==> config.mk <==
export PLATFORM = asap7
export DESIGN_NAME = in_service_control
export DESIGN_NICKNAME = d
export VERILOG_FILES = /design/src/rtl/in_service_control.sv
export SDC_FILE = /design/constraint.sdc
export NUM_CORES = 1
export LEC_CHECK = 0
export ABC_AREA = 1
export BUFFER_PORTS_ARGS = -buffer_cell BUFx2_ASAP7_75t_R
export CAP_MARGIN = 30
export CORE_ASPECT_RATIO = 1.2
export CORE_MARGIN = 1
export CORE_UTILIZATION = 47
export CORNER = BC
export DETAILED_ROUTE_END_ITERATION = 8
export PLACE_DENSITY = 0.8
export REMOVE_ABC_BUFFERS = 1
export SYNTH_ARGS = -nofsm -noshare
export SYNTH_HDL_FRONTEND = slang
export SYNTH_SLANG_ARGS = --single-unit
==> constraint.sdc <==
# times in ps, capacitances in fF
create_clock -name clk -period 156 [get_ports clk]
set_input_delay 0 -clock clk [delete_from_list [all_inputs] [get_ports clk]]
set_output_delay 0 -clock clk [all_outputs]
set_load 3 [all_outputs]
==> src/rtl/in_service_control.sv <==
// In-service control stage of the 8259A PIC.
// Takes the resolver's one-hot winner and raises INT to the CPU. It then runs
// the two-pulse 8086-mode INTA sequence: it sets the ISR bit, pulses the IRR
// clear and drives the vector byte. ISR bits are retired by EOI or by AEOI.
module in_service_control (
  input  logic       clk,
  input  logic       reset_n,
  input  logic [7:0] interrupt,
  input  logic [7:0] interrupt_req_reg,
  input  logic       inta_n,
  input  logic [7:0] end_of_interrupt,
  input  logic       auto_eoi_config,
  input  logic [4:0] vector_base,
  output logic       int_out,
  output logic [7:0] in_service_register,
  output logic [7:0] clear_interrupt_request,
  output logic [7:0] data_out,
  output logic       data_out_en
);

  typedef enum logic [1:0] {
    IDLE,
    ACK1,
    WAIT2,
    ACK2
  } state_t;

  state_t     state;
  logic       inta_n_q;
  logic [2:0] ack_level;
  logic       spurious;

  logic [7:0] masked_req;
  logic       valid_req;
  logic       inta_fall;
  logic       inta_rise;
  logic [2:0] req_level;
  logic [7:0] set_mask;
  logic [7:0] aeoi_clear;

  // Qualify the resolver winner against IRR and detect INTA edges
  always_comb begin
    masked_req = interrupt & interrupt_req_reg;
    valid_req  = |masked_req;
    inta_fall  = ~inta_n & inta_n_q;
    inta_rise  = inta_n & ~inta_n_q;
  end

  // Binary-encode the qualified one-hot request; with nothing pending this
  // yields level 7, which is what a spurious acknowledge reports
  always_comb begin
    req_level = 3'd7;
    for (int unsigned i = 0; i < 8; i++) begin
      if (masked_req[i]) begin
        req_level = i[2:0];
      end
    end
  end

  // ISR set and auto-EOI clear masks for the current edge
  always_comb begin
    set_mask   = '0;
    aeoi_clear = '0;
    if (state == IDLE && inta_fall && valid_req) begin
      set_mask = 8'h01 << req_level;
    end
    if (state == ACK2 && inta_rise && auto_eoi_config && !spurious) begin
      aeoi_clear = 8'h01 << ack_level;
    end
  end

  // Acknowledge sequencer with registered outputs and ISR bookkeeping
  always_ff @(posedge clk) begin
    if (!reset_n) begin
      state                   <= IDLE;
      inta_n_q                <= 1'b1;
      ack_level               <= '0;
      spurious                <= 1'b0;
      int_out                 <= 1'b0;
      in_service_register     <= '0;
      clear_interrupt_request <= '0;
      data_out                <= '0;
      data_out_en             <= 1'b0;
    end else begin
      inta_n_q                <= inta_n;
      clear_interrupt_request <= '0;
      // Set is applied after the clears so it wins on a colliding bit
      in_service_register     <= (in_service_register & ~end_of_interrupt & ~aeoi_clear)
                                 | set_mask;
      case (state)
        IDLE: begin
          int_out <= valid_req;
          if (inta_fall) begin
            ack_level <= req_level;
            spurious  <= ~valid_req;
            int_out   <= 1'b0;
            if (valid_req) begin
              clear_interrupt_request <= 8'h01 << req_level;
            end
            state <= ACK1;
          end
        end
        ACK1: begin
          int_out <= 1'b0;
          if (inta_rise) begin
            state <= WAIT2;
          end
        end
        WAIT2: begin
          int_out <= 1'b0;
          if (inta_fall) begin
            data_out    <= {vector_base, ack_level};
            data_out_en <= 1'b1;
            state       <= ACK2;
          end
        end
        ACK2: begin
          int_out <= 1'b0;
          if (inta_rise) begin
            data_out_en <= 1'b0;
            state       <= IDLE;
          end
        end
        default: begin
          state <= IDLE;
        end
      endcase
    end
  end

endmodule

# Word level (Yosys, flattened, before mapping)
# Index checks and enable logic that the tools add are counted.
[op_classes]
addsub = 0
multipliers = 0
n_div = 0
order_cmp = 0
eq_ne = 7
shifts = 2
mux = 20
bitwise_logic = 11
n_reduce_logical = 15
[op_table]
columns = ["cell", "count"]
rows = [
  ["bitwise AND 8 bit", 3],
  ["2-to-1 mux 3 bit", 8],
  ["2-to-1 mux 8 bit", 2],
  ["NOT 8 bit", 2],
  ["<< shifter 1 x 3 -> 8 bit, first input constant", 2],
  ["2-to-1 mux 2 bit", 4],
  ["inequality test 2 bit, second input constant", 4],
  ["OR 8 bit", 1],
  ["one-hot mux 2 bit (4 select lines)", 1],
  ["AND reduction 4 bit", 2],
  ["OR reduction 8 bit", 1],
  ["logical AND 1 bit", 5],
  ["equality test 2 bit, second input constant", 2],
  ["one-hot mux 1 bit (2 select lines)", 2],
  ["AND reduction 2 bit", 2],
  ["2-to-1 mux 1 bit", 3],
  ["NOT 1 bit", 3],
  ["AND reduction 3 bit", 1],
  ["OR reduction 3 bit", 1],
  ["bitwise AND 1 bit", 2],
  ["equality test 2 x 1 -> 1 bit, second input constant", 1],
  ["zero test 2 bit", 1],
  ["nonzero test 2 bit", 1],
  ["zero test 1 bit", 1],
]
[totals]
regBits = 33
latch_bits = 0
ramBits = 0
rom_bits = 0
output_inout_bits = 26
mem_count = 0

# Logic depth before layout (Yosys ltp)
# Gate-level depths: netlist of the first run.
[depth]
ltp_word = 12
mapped_depth = 8
depth_no_buf = 8

# Worst setup path before layout of the first run
# No wires, ideal clock.
[synth_timing]
path_type = "reg-to-reg"
from = "register inta_n_q"
to = "register in_service_register[5]"
setup_ps = 13.8
arrival_ps = 152.1
setup_slack_ps = -9.9
path_stages_with_launch = 7
n_path_buf = 0
period_less_slack_ps = 165.9
path_cell_list = "DFFHQNx1 -> NAND2x1 -> NOR2x1 -> AND2x2 -> NAND3x1 -> OAI21x1 -> OAI22x1"
[synth_between]
elab_chain_cells = 9
word_cells_on_any_way = 13
classes_between = "2 x mux; 6 x bitwise; 5 x reduce/logical"
[synth_lines]
columns = ["item", "line_no", "text"]
rows = [
  ["start: declaration", "29", "logic inta_n_q;"],
  ["start signal: assignment", "85", "inta_n_q <= inta_n;"],
  ["NOT 1 bit", "46", "inta_rise = inta_n & ~inta_n_q;"],
  ["bitwise AND 1 bit", "46", ""],
  ["logical AND 1 bit (3 in a row)", "67", "if (state == ACK2 && inta_rise && auto_eoi_config && !spurious) begin"],
  ["2-to-1 mux 8 bit", "67", ""],
  ["NOT 8 bit", "88", "in_service_register <= (in_service_register & ~end_of_interrupt & ~aeoi_clear)"],
  ["bitwise AND 8 bit", "88", ""],
  ["OR 8 bit *", "89", "| set_mask;"],
  ["end signal: assignment", "88", ""],
  ["end: declaration", "15", "output logic [7:0] in_service_register,"],
]
# Every way passes the cells marked *; elsewhere a longest branch is shown, timed or not.
# A chain may end at the register's enable or synchronous reset.

# Worst setup path after layout of the first run
# Same ends and word-level chain as after synthesis.

==> results of run 1 <==
metrics by stage:
step	cell area, µm²	power, W	utilization (%)	TNS (ps)	hold slack, ps
floorplan	23.36	0.0004377	-	-128.0	-4.280
global placement	30.44	0.0004831	62.67	0	21.61
detailed placement	30.44	0.0004842	62.67	0	22.27
CTS	33.18	0.0007124	68.31	0	0.2453
global route	33.18	0.0007281	68.31	0	0.3770
finish	33.18	0.0007097	68.31	0	0.6450
state kept, by name, summed over array words and instances, names as in the netlist:
| register | cells |
|---|---|
| clear_interrupt_request | 8 |
| data_out | 8 |
| in_service_register | 8 |
| ack_level | 3 |
| state | 2 |
| data_out_en | 1 |
| int_out | 1 |
| inta_n_q | 1 |
| spurious | 1 |
routing by layer:
metal	part of all wire, %	up-vias	global-route usage (%)
M1	-	829	-
M2	35	970	14.58
M3	49	91	14.40
M4	8.4	31	2.952
M5	7.6	0	4.365
M6	0	0	0
M7	0	-	0
worst paths after layout:
path | to | slack (ps) | depth (start not counted)
setup / recovery | in_service_register[5] | 3 | 7
hold / removal | in_service_register[1] | 0.6 | 4
setup reg to reg | in_service_register[5] | 3 | 7
hold reg to reg | in_service_register[5] | 39 | 1
tightest hold or removal path: stages:
cell and delay, ps:
BUFx2_ASAP7_75t_R 11, NAND2x1_ASAP7_75t_R 11, AO21x2_ASAP7_75t_R 21, OAI21x1_ASAP7_75t_R 7
layout make-up:
type | instances | area (µm²)
Clock buffer | 8 | 0.8311
Fill cell | 265 | 15.40
Inverter | 51 | 2.318
Multi-Input combinational cell | 109 | 11.42
Sequential cell | 33 | 9.623
Tap cell | 56 | 1.633
Timing Repair Buffer | 96 | 7.363
cell usage after synthesis (4+ instances only):
cell type,n,area (µm²)
NOR2x1_ASAP7_75t_R,13,1.137
OR5x1_ASAP7_75t_R,5,0.5832
INVx1_ASAP7_75t_R,45,1.968
DFFHQNx1_ASAP7_75t_R,33,9.623
AND3x1_ASAP7_75t_R,9,0.7873
OA211x2_ASAP7_75t_R,9,1.050
AO21x1_ASAP7_75t_R,4,0.3499
OAI21x1_ASAP7_75t_R,20,2.333
AOI21x1_ASAP7_75t_R,5,0.5832
NAND2x1_ASAP7_75t_R,15,1.312
INVx2_ASAP7_75t_R,6,0.3499
AND2x2_ASAP7_75t_R,5,0.4374
OR3x1_ASAP7_75t_R,9,0.7873
BUFx2_ASAP7_75t_R,4,0.2916
cell families after synthesis:
family                 share of synthesized area (%)
buffers and inverters                          11.58
and+or+nand+nor                                27.82
AOI/OAI and AO/OA                              20.16
DFF                                            40.44
placed cells by master, fill, tap and decap left out, types with 2 or more instances in the layout:
cell type / n
BUFx2_ASAP7_75t_R: 88
BUFx6f_ASAP7_75t_R: 3
OA211x2_ASAP7_75t_R: 9
BUFx3_ASAP7_75t_R: 10
NOR2x1_ASAP7_75t_R: 13
OR5x1_ASAP7_75t_R: 5
BUFx4f_ASAP7_75t_R: 2
AND4x1_ASAP7_75t_R: 2
INVx1_ASAP7_75t_R: 45
AND2x2_ASAP7_75t_R: 5
DFFHQNx1_ASAP7_75t_R: 33
AND3x1_ASAP7_75t_R: 9
AOI21x1_ASAP7_75t_R: 5
NAND3x1_ASAP7_75t_R: 2
OR3x1_ASAP7_75t_R: 9
AO21x1_ASAP7_75t_R: 4
NAND2x1_ASAP7_75t_R: 15
INVx2_ASAP7_75t_R: 6
OAI21x1_ASAP7_75t_R: 20
NOR2x2_ASAP7_75t_R: 2
power breakdown:
| group | total [W] | leakage [nW] | switching (W) | internal (W) |
|---|---|---|---|---|
| sequential | 0.000337 | 5.39 | 0.00000688 | 0.000330 |
| clock | 0.000224 | 0.620 | 0.000107 | 0.000117 |
| combinational | 0.000149 | 14.9 | 0.0000799 | 0.0000687 |
what timing repair did:
item                                    4_1_cts  5_1_grt
setup buffers                                 1        0
endpoints found under the setup margin        1        1
hold buffers                                 25        0
hold endpoints to repair                     14        0
pin swaps                                     0        1
==> tab_implementation.tex, run 1 <==
\begin{tabular}{lr}
\hline
Metric & Value \\
\hline
\multicolumn{2}{l}{\textbf{Global routing}} \\
GRT Overall Usage & under 10\% \\
Sum of overflow across all layers after global routing & 0 \\
Number of global-route vias before repair & about 1,900 \\
Global-route wire length before repair & slightly below 800 µm \\
Pin count of the biggest net entering global routing & 22 \\
\multicolumn{2}{l}{\textbf{Cells and area}} \\
Layout Nets & about 330 \\
Fraction of final layout cells with drive strength greater than 1 & 44.78\% \\
Diodes inserted & 0 \\
Layout overhead on the synthesized area & 39.46\% \\
Filler-free cell count of the finished design & roughly 350 \\
\multicolumn{2}{l}{\textbf{STA}} \\
\# setup viols final & 0 \\
Worst setup margin & 3.290 ps \\
Final worst clock skew & roughly 3.2 ps \\
Setup repair after global routing missed its margin & no \\
Worst slew pin tran & around 44 ps \\
Final critical-path share of the clock period & 97.89\% \\
Max Slew Vio Count & 0 \\
Number of endpoints with negative hold slack in the final report & 0 \\
Achievable clock frequency & 6.548 GHz \\
Minimum period implied by the final worst setup slack & around 150 ps \\
Worst slew slack as a fraction of its limit & 86.11\% \\
\multicolumn{2}{l}{\textbf{Clock network}} \\
H-tree levels & 2 \\
Clock tree from TritonCTS & done \\
Number of clock buffers inserted by TritonCTS & 5 \\
Number of clock sinks & 33 \\
CTS clock-pin slew for the worst setup and hold paths & between 20 and 25 ps \\
Number of gates resized after CTS & 0 \\
CTS root buf & BUFx2\_ASAP7\_75t\_R \\
Max Root-Sink Buffers & 2 \\
Clock latency on the worst-skew pair & 37 ps \\
\multicolumn{2}{l}{\textbf{Drt}} \\
Routed Wire Length & about 460 µm \\
Antenna-violating nets left & 0 \\
Total DRC errors in the routed layout & 0 \\
Via count normalized by instance count & approximately 5.4 \\
First-pass detailed-route iteration total & 2 \\
Detailed router's first-iteration violation count & 22 \\
Total number of vias & a little under 2,000 \\
Routed length on M2 & $\sim$160 µm \\
Final routed wire length divided by cell count & about 1.3 µm \\
M4 wire len & around 39 µm \\
Routed length on M3 & around 230 µm \\
\multicolumn{2}{l}{\textbf{Die}} \\
Area of the die & between 80 and 90 µm² \\
Die Ht & 9.794 µm \\
Die W & roughly 8.5 µm \\
Starting density of the core & 48.98\% \\
Area inside the core boundary & about 49 µm² \\
Row Count & 28 \\
Top Ports & between 50 and 60 \\
\multicolumn{2}{l}{\textbf{Pwr}} \\
Power per Cell Area & 21,390 nW/µm² \\
Max rail drop VDD & around 0.0050 V \\
Leakage power summed over all cells & 20.90 nW \\
\multicolumn{2}{l}{\textbf{Placement}} \\
Post-detail-place hpwl & $\sim$350 µm \\
Worst slack after detailed placement & approximately 2.5 ps \\
Number of placed instances, taps included & approximately 320 \\
Routability congestion estimate from global placement & 0.4853 \\
PortBufs & 58 \\
\multicolumn{2}{l}{\textbf{Yosys}} \\
Number of different library cells in the post-synthesis netlist & 27 \\
Fraction of registers with async set or reset after synthesis & 0\% \\
Cell count after synthesis & around 200 \\
Sequential area share after synthesis & $\sim$40\% \\
Mapped cell area & around 24 µm² \\
Mean area per synthesized cell & 0.1202 µm² \\
Leading register cell type out of synthesis & DFFHQNx1\_ASAP7\_75t\_R \\
Total of flip-flops plus latches after synthesis & 33 \\
Syn. warnings & 1 \\
\multicolumn{2}{l}{\textbf{Worst setup path}} \\
Startpoint class of the critical path & flop \\
Data required, critical path & about 180 ps \\
Largest fanout on the critical path & 8 \\
Data arrival time of the worst path & around 180 ps \\
Largest incremental delay on the critical path & 46 ps \\
Reg-to-Reg Start & inta\_n\_q \\
Start point of the critical path & inta\_n\_q \\
Library cell contributing the largest single delay on the critical path & DFFHQNx1\_ASAP7\_75t\_R \\
Bufs and invs on worst path & 1 \\
CP Class & reg -> reg \\
Kind of cell with the highest combined delay on the critical path & simple AND/OR/NAND/NOR gates \\
Cell breakdown of the critical path & NAND2x1 > NOR2x1 > AND2x2 > NAND3x1 > BUFx6f > OAI21x1 > OAI22x1 \\
Critical path endpoint category & flop \\
\multicolumn{2}{l}{\textbf{Flow run}} \\
Max-cap violation count & 0 \\
\multicolumn{2}{l}{\textbf{Run status}} \\
Run status & finished, final reports clean \\
\multicolumn{2}{l}{\textbf{Min path}} \\
Worst min path class & in -> reg \\
Worst min-delay path startpoint & interrupt\_req\_reg[5] \\
\hline
\end{tabular}
Note: power is estimated with default switching activity, not from simulation.
==> run 2, diff against run 1 <==
--- a/config.mk
+++ b/config.mk
@@ -8,12 +8,14 @@
 export ABC_AREA = 1
 export BUFFER_PORTS_ARGS = -buffer_cell BUFx2_ASAP7_75t_R
 export CAP_MARGIN = 30
+export CELL_PAD_IN_SITES_DETAIL_PLACEMENT = 0
+export CELL_PAD_IN_SITES_GLOBAL_PLACEMENT = 1
 export CORE_ASPECT_RATIO = 1.2
 export CORE_MARGIN = 1
-export CORE_UTILIZATION = 47
+export CORE_UTILIZATION = 35
 export CORNER = BC
 export DETAILED_ROUTE_END_ITERATION = 8
-export PLACE_DENSITY = 0.8
+export PLACE_DENSITY = 0.79
 export REMOVE_ABC_BUFFERS = 1
 export SYNTH_ARGS = -nofsm -noshare
 export SYNTH_HDL_FRONTEND = slang
==> tab_implementation.tex, run 2 (synthesis results as in run 1) <==
\begin{tabular}{lr}
\hline
Metric & Value \\
\hline
\multicolumn{2}{l}{\textbf{Placement}} \\
Routability congestion estimate from global placement & 0.5065 (+4.4\%) \\
Worst slack after detailed placement & 4.906 ps (+2.435 ps) \\
PortBufs & 58 (unchanged) \\
Number of placed instances, taps included & 329 (+3.1\%) \\
Post-detail-place hpwl & 373.7 µm (+6.6\%) \\
\multicolumn{2}{l}{\textbf{Die}} \\
Die Ht & 11.03 µm (+13\%) \\
Starting density of the core & 35.84\% (-13 points) \\
Die W & 9.526 µm (+12\%) \\
Area inside the core boundary & 66.40 µm² (+37\%) \\
Row Count & 33 (+18\%) \\
Top Ports & 59 (unchanged) \\
Area of the die & 105.1 µm² (+26\%) \\
\multicolumn{2}{l}{\textbf{Flow run}} \\
Max-cap violation count & 0 (unchanged) \\
\multicolumn{2}{l}{\textbf{STA}} \\
Final worst clock skew & 2.649 ps (-0.5759 ps) \\
Max Slew Vio Count & 0 (unchanged) \\
\# setup viols final & 0 (unchanged) \\
Worst slew pin tran & 43.99 ps (-0.4755 ps) \\
Setup repair after global routing missed its margin & yes \\
Minimum period implied by the final worst setup slack & 151.2 ps (-1.479 ps) \\
Worst setup margin & 4.770 ps (+1.479 ps) \\
Number of endpoints with negative hold slack in the final report & 0 (unchanged) \\
Final total negative setup slack & 0 ps (unchanged) \\
Final critical-path share of the clock period & 96.94\% (-0.95 points) \\
Achievable clock frequency & 6.612 GHz (+0.98\%) \\
Worst slew slack as a fraction of its limit & 86.25\% (+0.15 points) \\
\multicolumn{2}{l}{\textbf{Pwr}} \\
Leakage power summed over all cells & 20.96 nW (+0.26\%) \\
Max rail drop VDD & 0.004598 V (-8.5\%) \\
Power per Cell Area & 21,240 nW/µm² (-0.70\%) \\
Power, Total & 0.0007109 W (+0.17\%) \\
\multicolumn{2}{l}{\textbf{Drt}} \\
Total number of vias & 1,889 (-1.7\%) \\
First-pass detailed-route iteration total & 2 (unchanged) \\
Antenna-violating nets left & 0 (unchanged) \\
Routed Wire Length & 469 µm (+1.3\%) \\
Via count normalized by instance count & 5.204 (-4.4\%) \\
Total DRC errors in the routed layout & 0 (unchanged) \\
Final routed wire length divided by cell count & 1.292 µm (-1.5\%) \\
Detailed router's first-iteration violation count & 3 (-86\%) \\
\multicolumn{2}{l}{\textbf{Cells and area}} \\
Top library cells by usage in the layout, fill and taps aside & 88 x BUFx2\_ASAP7\_75t\_R, 45 x INVx1\_ASAP7\_75t\_R, 33 x DFFHQNx1\_ASAP7\_75t\_R, 20 x OAI21x1\_ASAP7\_75t\_R, 15 x NAND2x1\_ASAP7\_75t\_R \\
Registers with the highest flip-flop counts & clear\_interrupt\_request: 8 flops, data\_out: 8 flops, in\_service\_register: 8 flops \\
Layout overhead on the synthesized area & 40.68\% \\
Leading cell type in the layout, fill and taps excluded & BUFx2\_ASAP7\_75t\_R \\
Filler-free cell count of the finished design & 363 (+2.8\%) \\
Diodes inserted & 0 (unchanged) \\
Layout Nets & 329 (unchanged) \\
Fraction of final layout cells with drive strength greater than 1 & 44.78\% (unchanged) \\
\multicolumn{2}{l}{\textbf{Clock network}} \\
Number of gates resized after CTS & 0 (unchanged) \\
Number of clock buffers inserted by TritonCTS & 5 (unchanged) \\
Clock tree from TritonCTS & done \\
Number of clock sinks & 33 (unchanged) \\
CTS clock-pin slew for the worst setup and hold paths & 23 ps (about the same) \\
Clock latency on the worst-skew pair & 37 ps (about the same) \\
H-tree levels & 2 (unchanged) \\
Max Root-Sink Buffers & 2 (unchanged) \\
CTS root buf & BUFx2\_ASAP7\_75t\_R \\
\multicolumn{2}{l}{\textbf{Worst setup path}} \\
Data arrival time of the worst path & 178 ps (about the same) \\
Startpoint class of the critical path & flop \\
Slack of the worst reg-to-reg path & 5 ps (about the same) \\
Data required, critical path & 183 ps (about the same) \\
CP Class & reg -> reg \\
R2R Path End & in\_service\_register[5] \\
Worst Reg-to-Reg Cells & 5 (-2) \\
Reg-to-Reg Start & state[1] \\
Critical path endpoint category & flop \\
Largest fanout on the critical path & 8 (unchanged) \\
\multicolumn{2}{l}{\textbf{Min path}} \\
Worst hold path cell count & 4 (unchanged) \\
Hold Path Sink & in\_service\_register[1] \\
Worst min-delay path startpoint & interrupt[5] \\
Worst min path class & in -> reg \\
\multicolumn{2}{l}{\textbf{Global routing}} \\
Pin count of the biggest net entering global routing & 22 (unchanged) \\
Global-route wire length before repair & 784 µm (+0.13\%) \\
Number of global-route vias before repair & 1,898 (+0.74\%) \\
Sum of overflow across all layers after global routing & 0 (unchanged) \\
GRT Overall Usage & 5.778\% (-1.6 points) \\
\multicolumn{2}{l}{\textbf{Run status}} \\
Run status & finished, final reports clean \\
\hline
\end{tabular}
run 2: cell counts in the layout (fill, tap and decap cells not counted):
No cell type changed its count.
run 2: cell type report:
type	count	area (µm²)
Sequential cell	33	9.623
Inverter	51	2.318
Tap cell	66	1.925
Timing Repair Buffer	96	7.363
Clock buffer	8	0.8311
Multi-Input combinational cell	109	11.42
Fill cell	376	32.92
run 2: repair_timing:
| action | in CTS | in global routing |
|---|---|---|
| setup buffers | 0 | 1 |
| hold buffers | 25 | 0 |
| setup endpoints to repair | 0 | 3 |
| endpoints found under the hold margin | 13 | 0 |
run 2: worst max path at each step:
stage	start	to	cells past startpoint
detailed placement	inta_n_q	data_out[0]	6
floorplan	state[1]	in_service_register[4]	4
CTS	inta_n_q	in_service_register[5]	7
global route	inta_n_q	in_service_register[5]	7
finish	state[1]	in_service_register[5]	5
global placement	inta_n_q	in_service_register[5]	7
run 2: stage by stage:
stage	hold WS [ps]	util, %	area [µm²]
floorplan	-4.280	-	23.36
global placement	21.92	46.29	30.73
detailed placement	21.50	46.29	30.73
CTS	0.5819	50.29	33.39
global route	0.9081	50.42	33.48
finish	1.053	50.42	33.48
run 2: power by group:
group	leakage [nW]	internal [W]	total [W]	switching [W]
sequential	5.39	0.000330	0.000337	0.00000701
combinational	14.9	0.0000685	0.000148	0.0000791
clock	0.620	0.000117	0.000226	0.000109
run 2: metal layers:
layer	vias to the layer above	routed length, µm	GRT usage, %
M1	829	-	-
M3	77	233	11.86
M5	0	33	3.363
M2	946	165	10.75
M6	0	0	0
M7	-	0	0
M4	37	37	2.255
run 2: critical path, cell delays in order, from the launching register on:
cell,delay [ps]
DFFHQNx1_ASAP7_75t_R,45
INVx2_ASAP7_75t_R,7
OR4x2_ASAP7_75t_R,35
OR3x1_ASAP7_75t_R,24
BUFx6f_ASAP7_75t_R,17
OAI22x1_ASAP7_75t_R,10
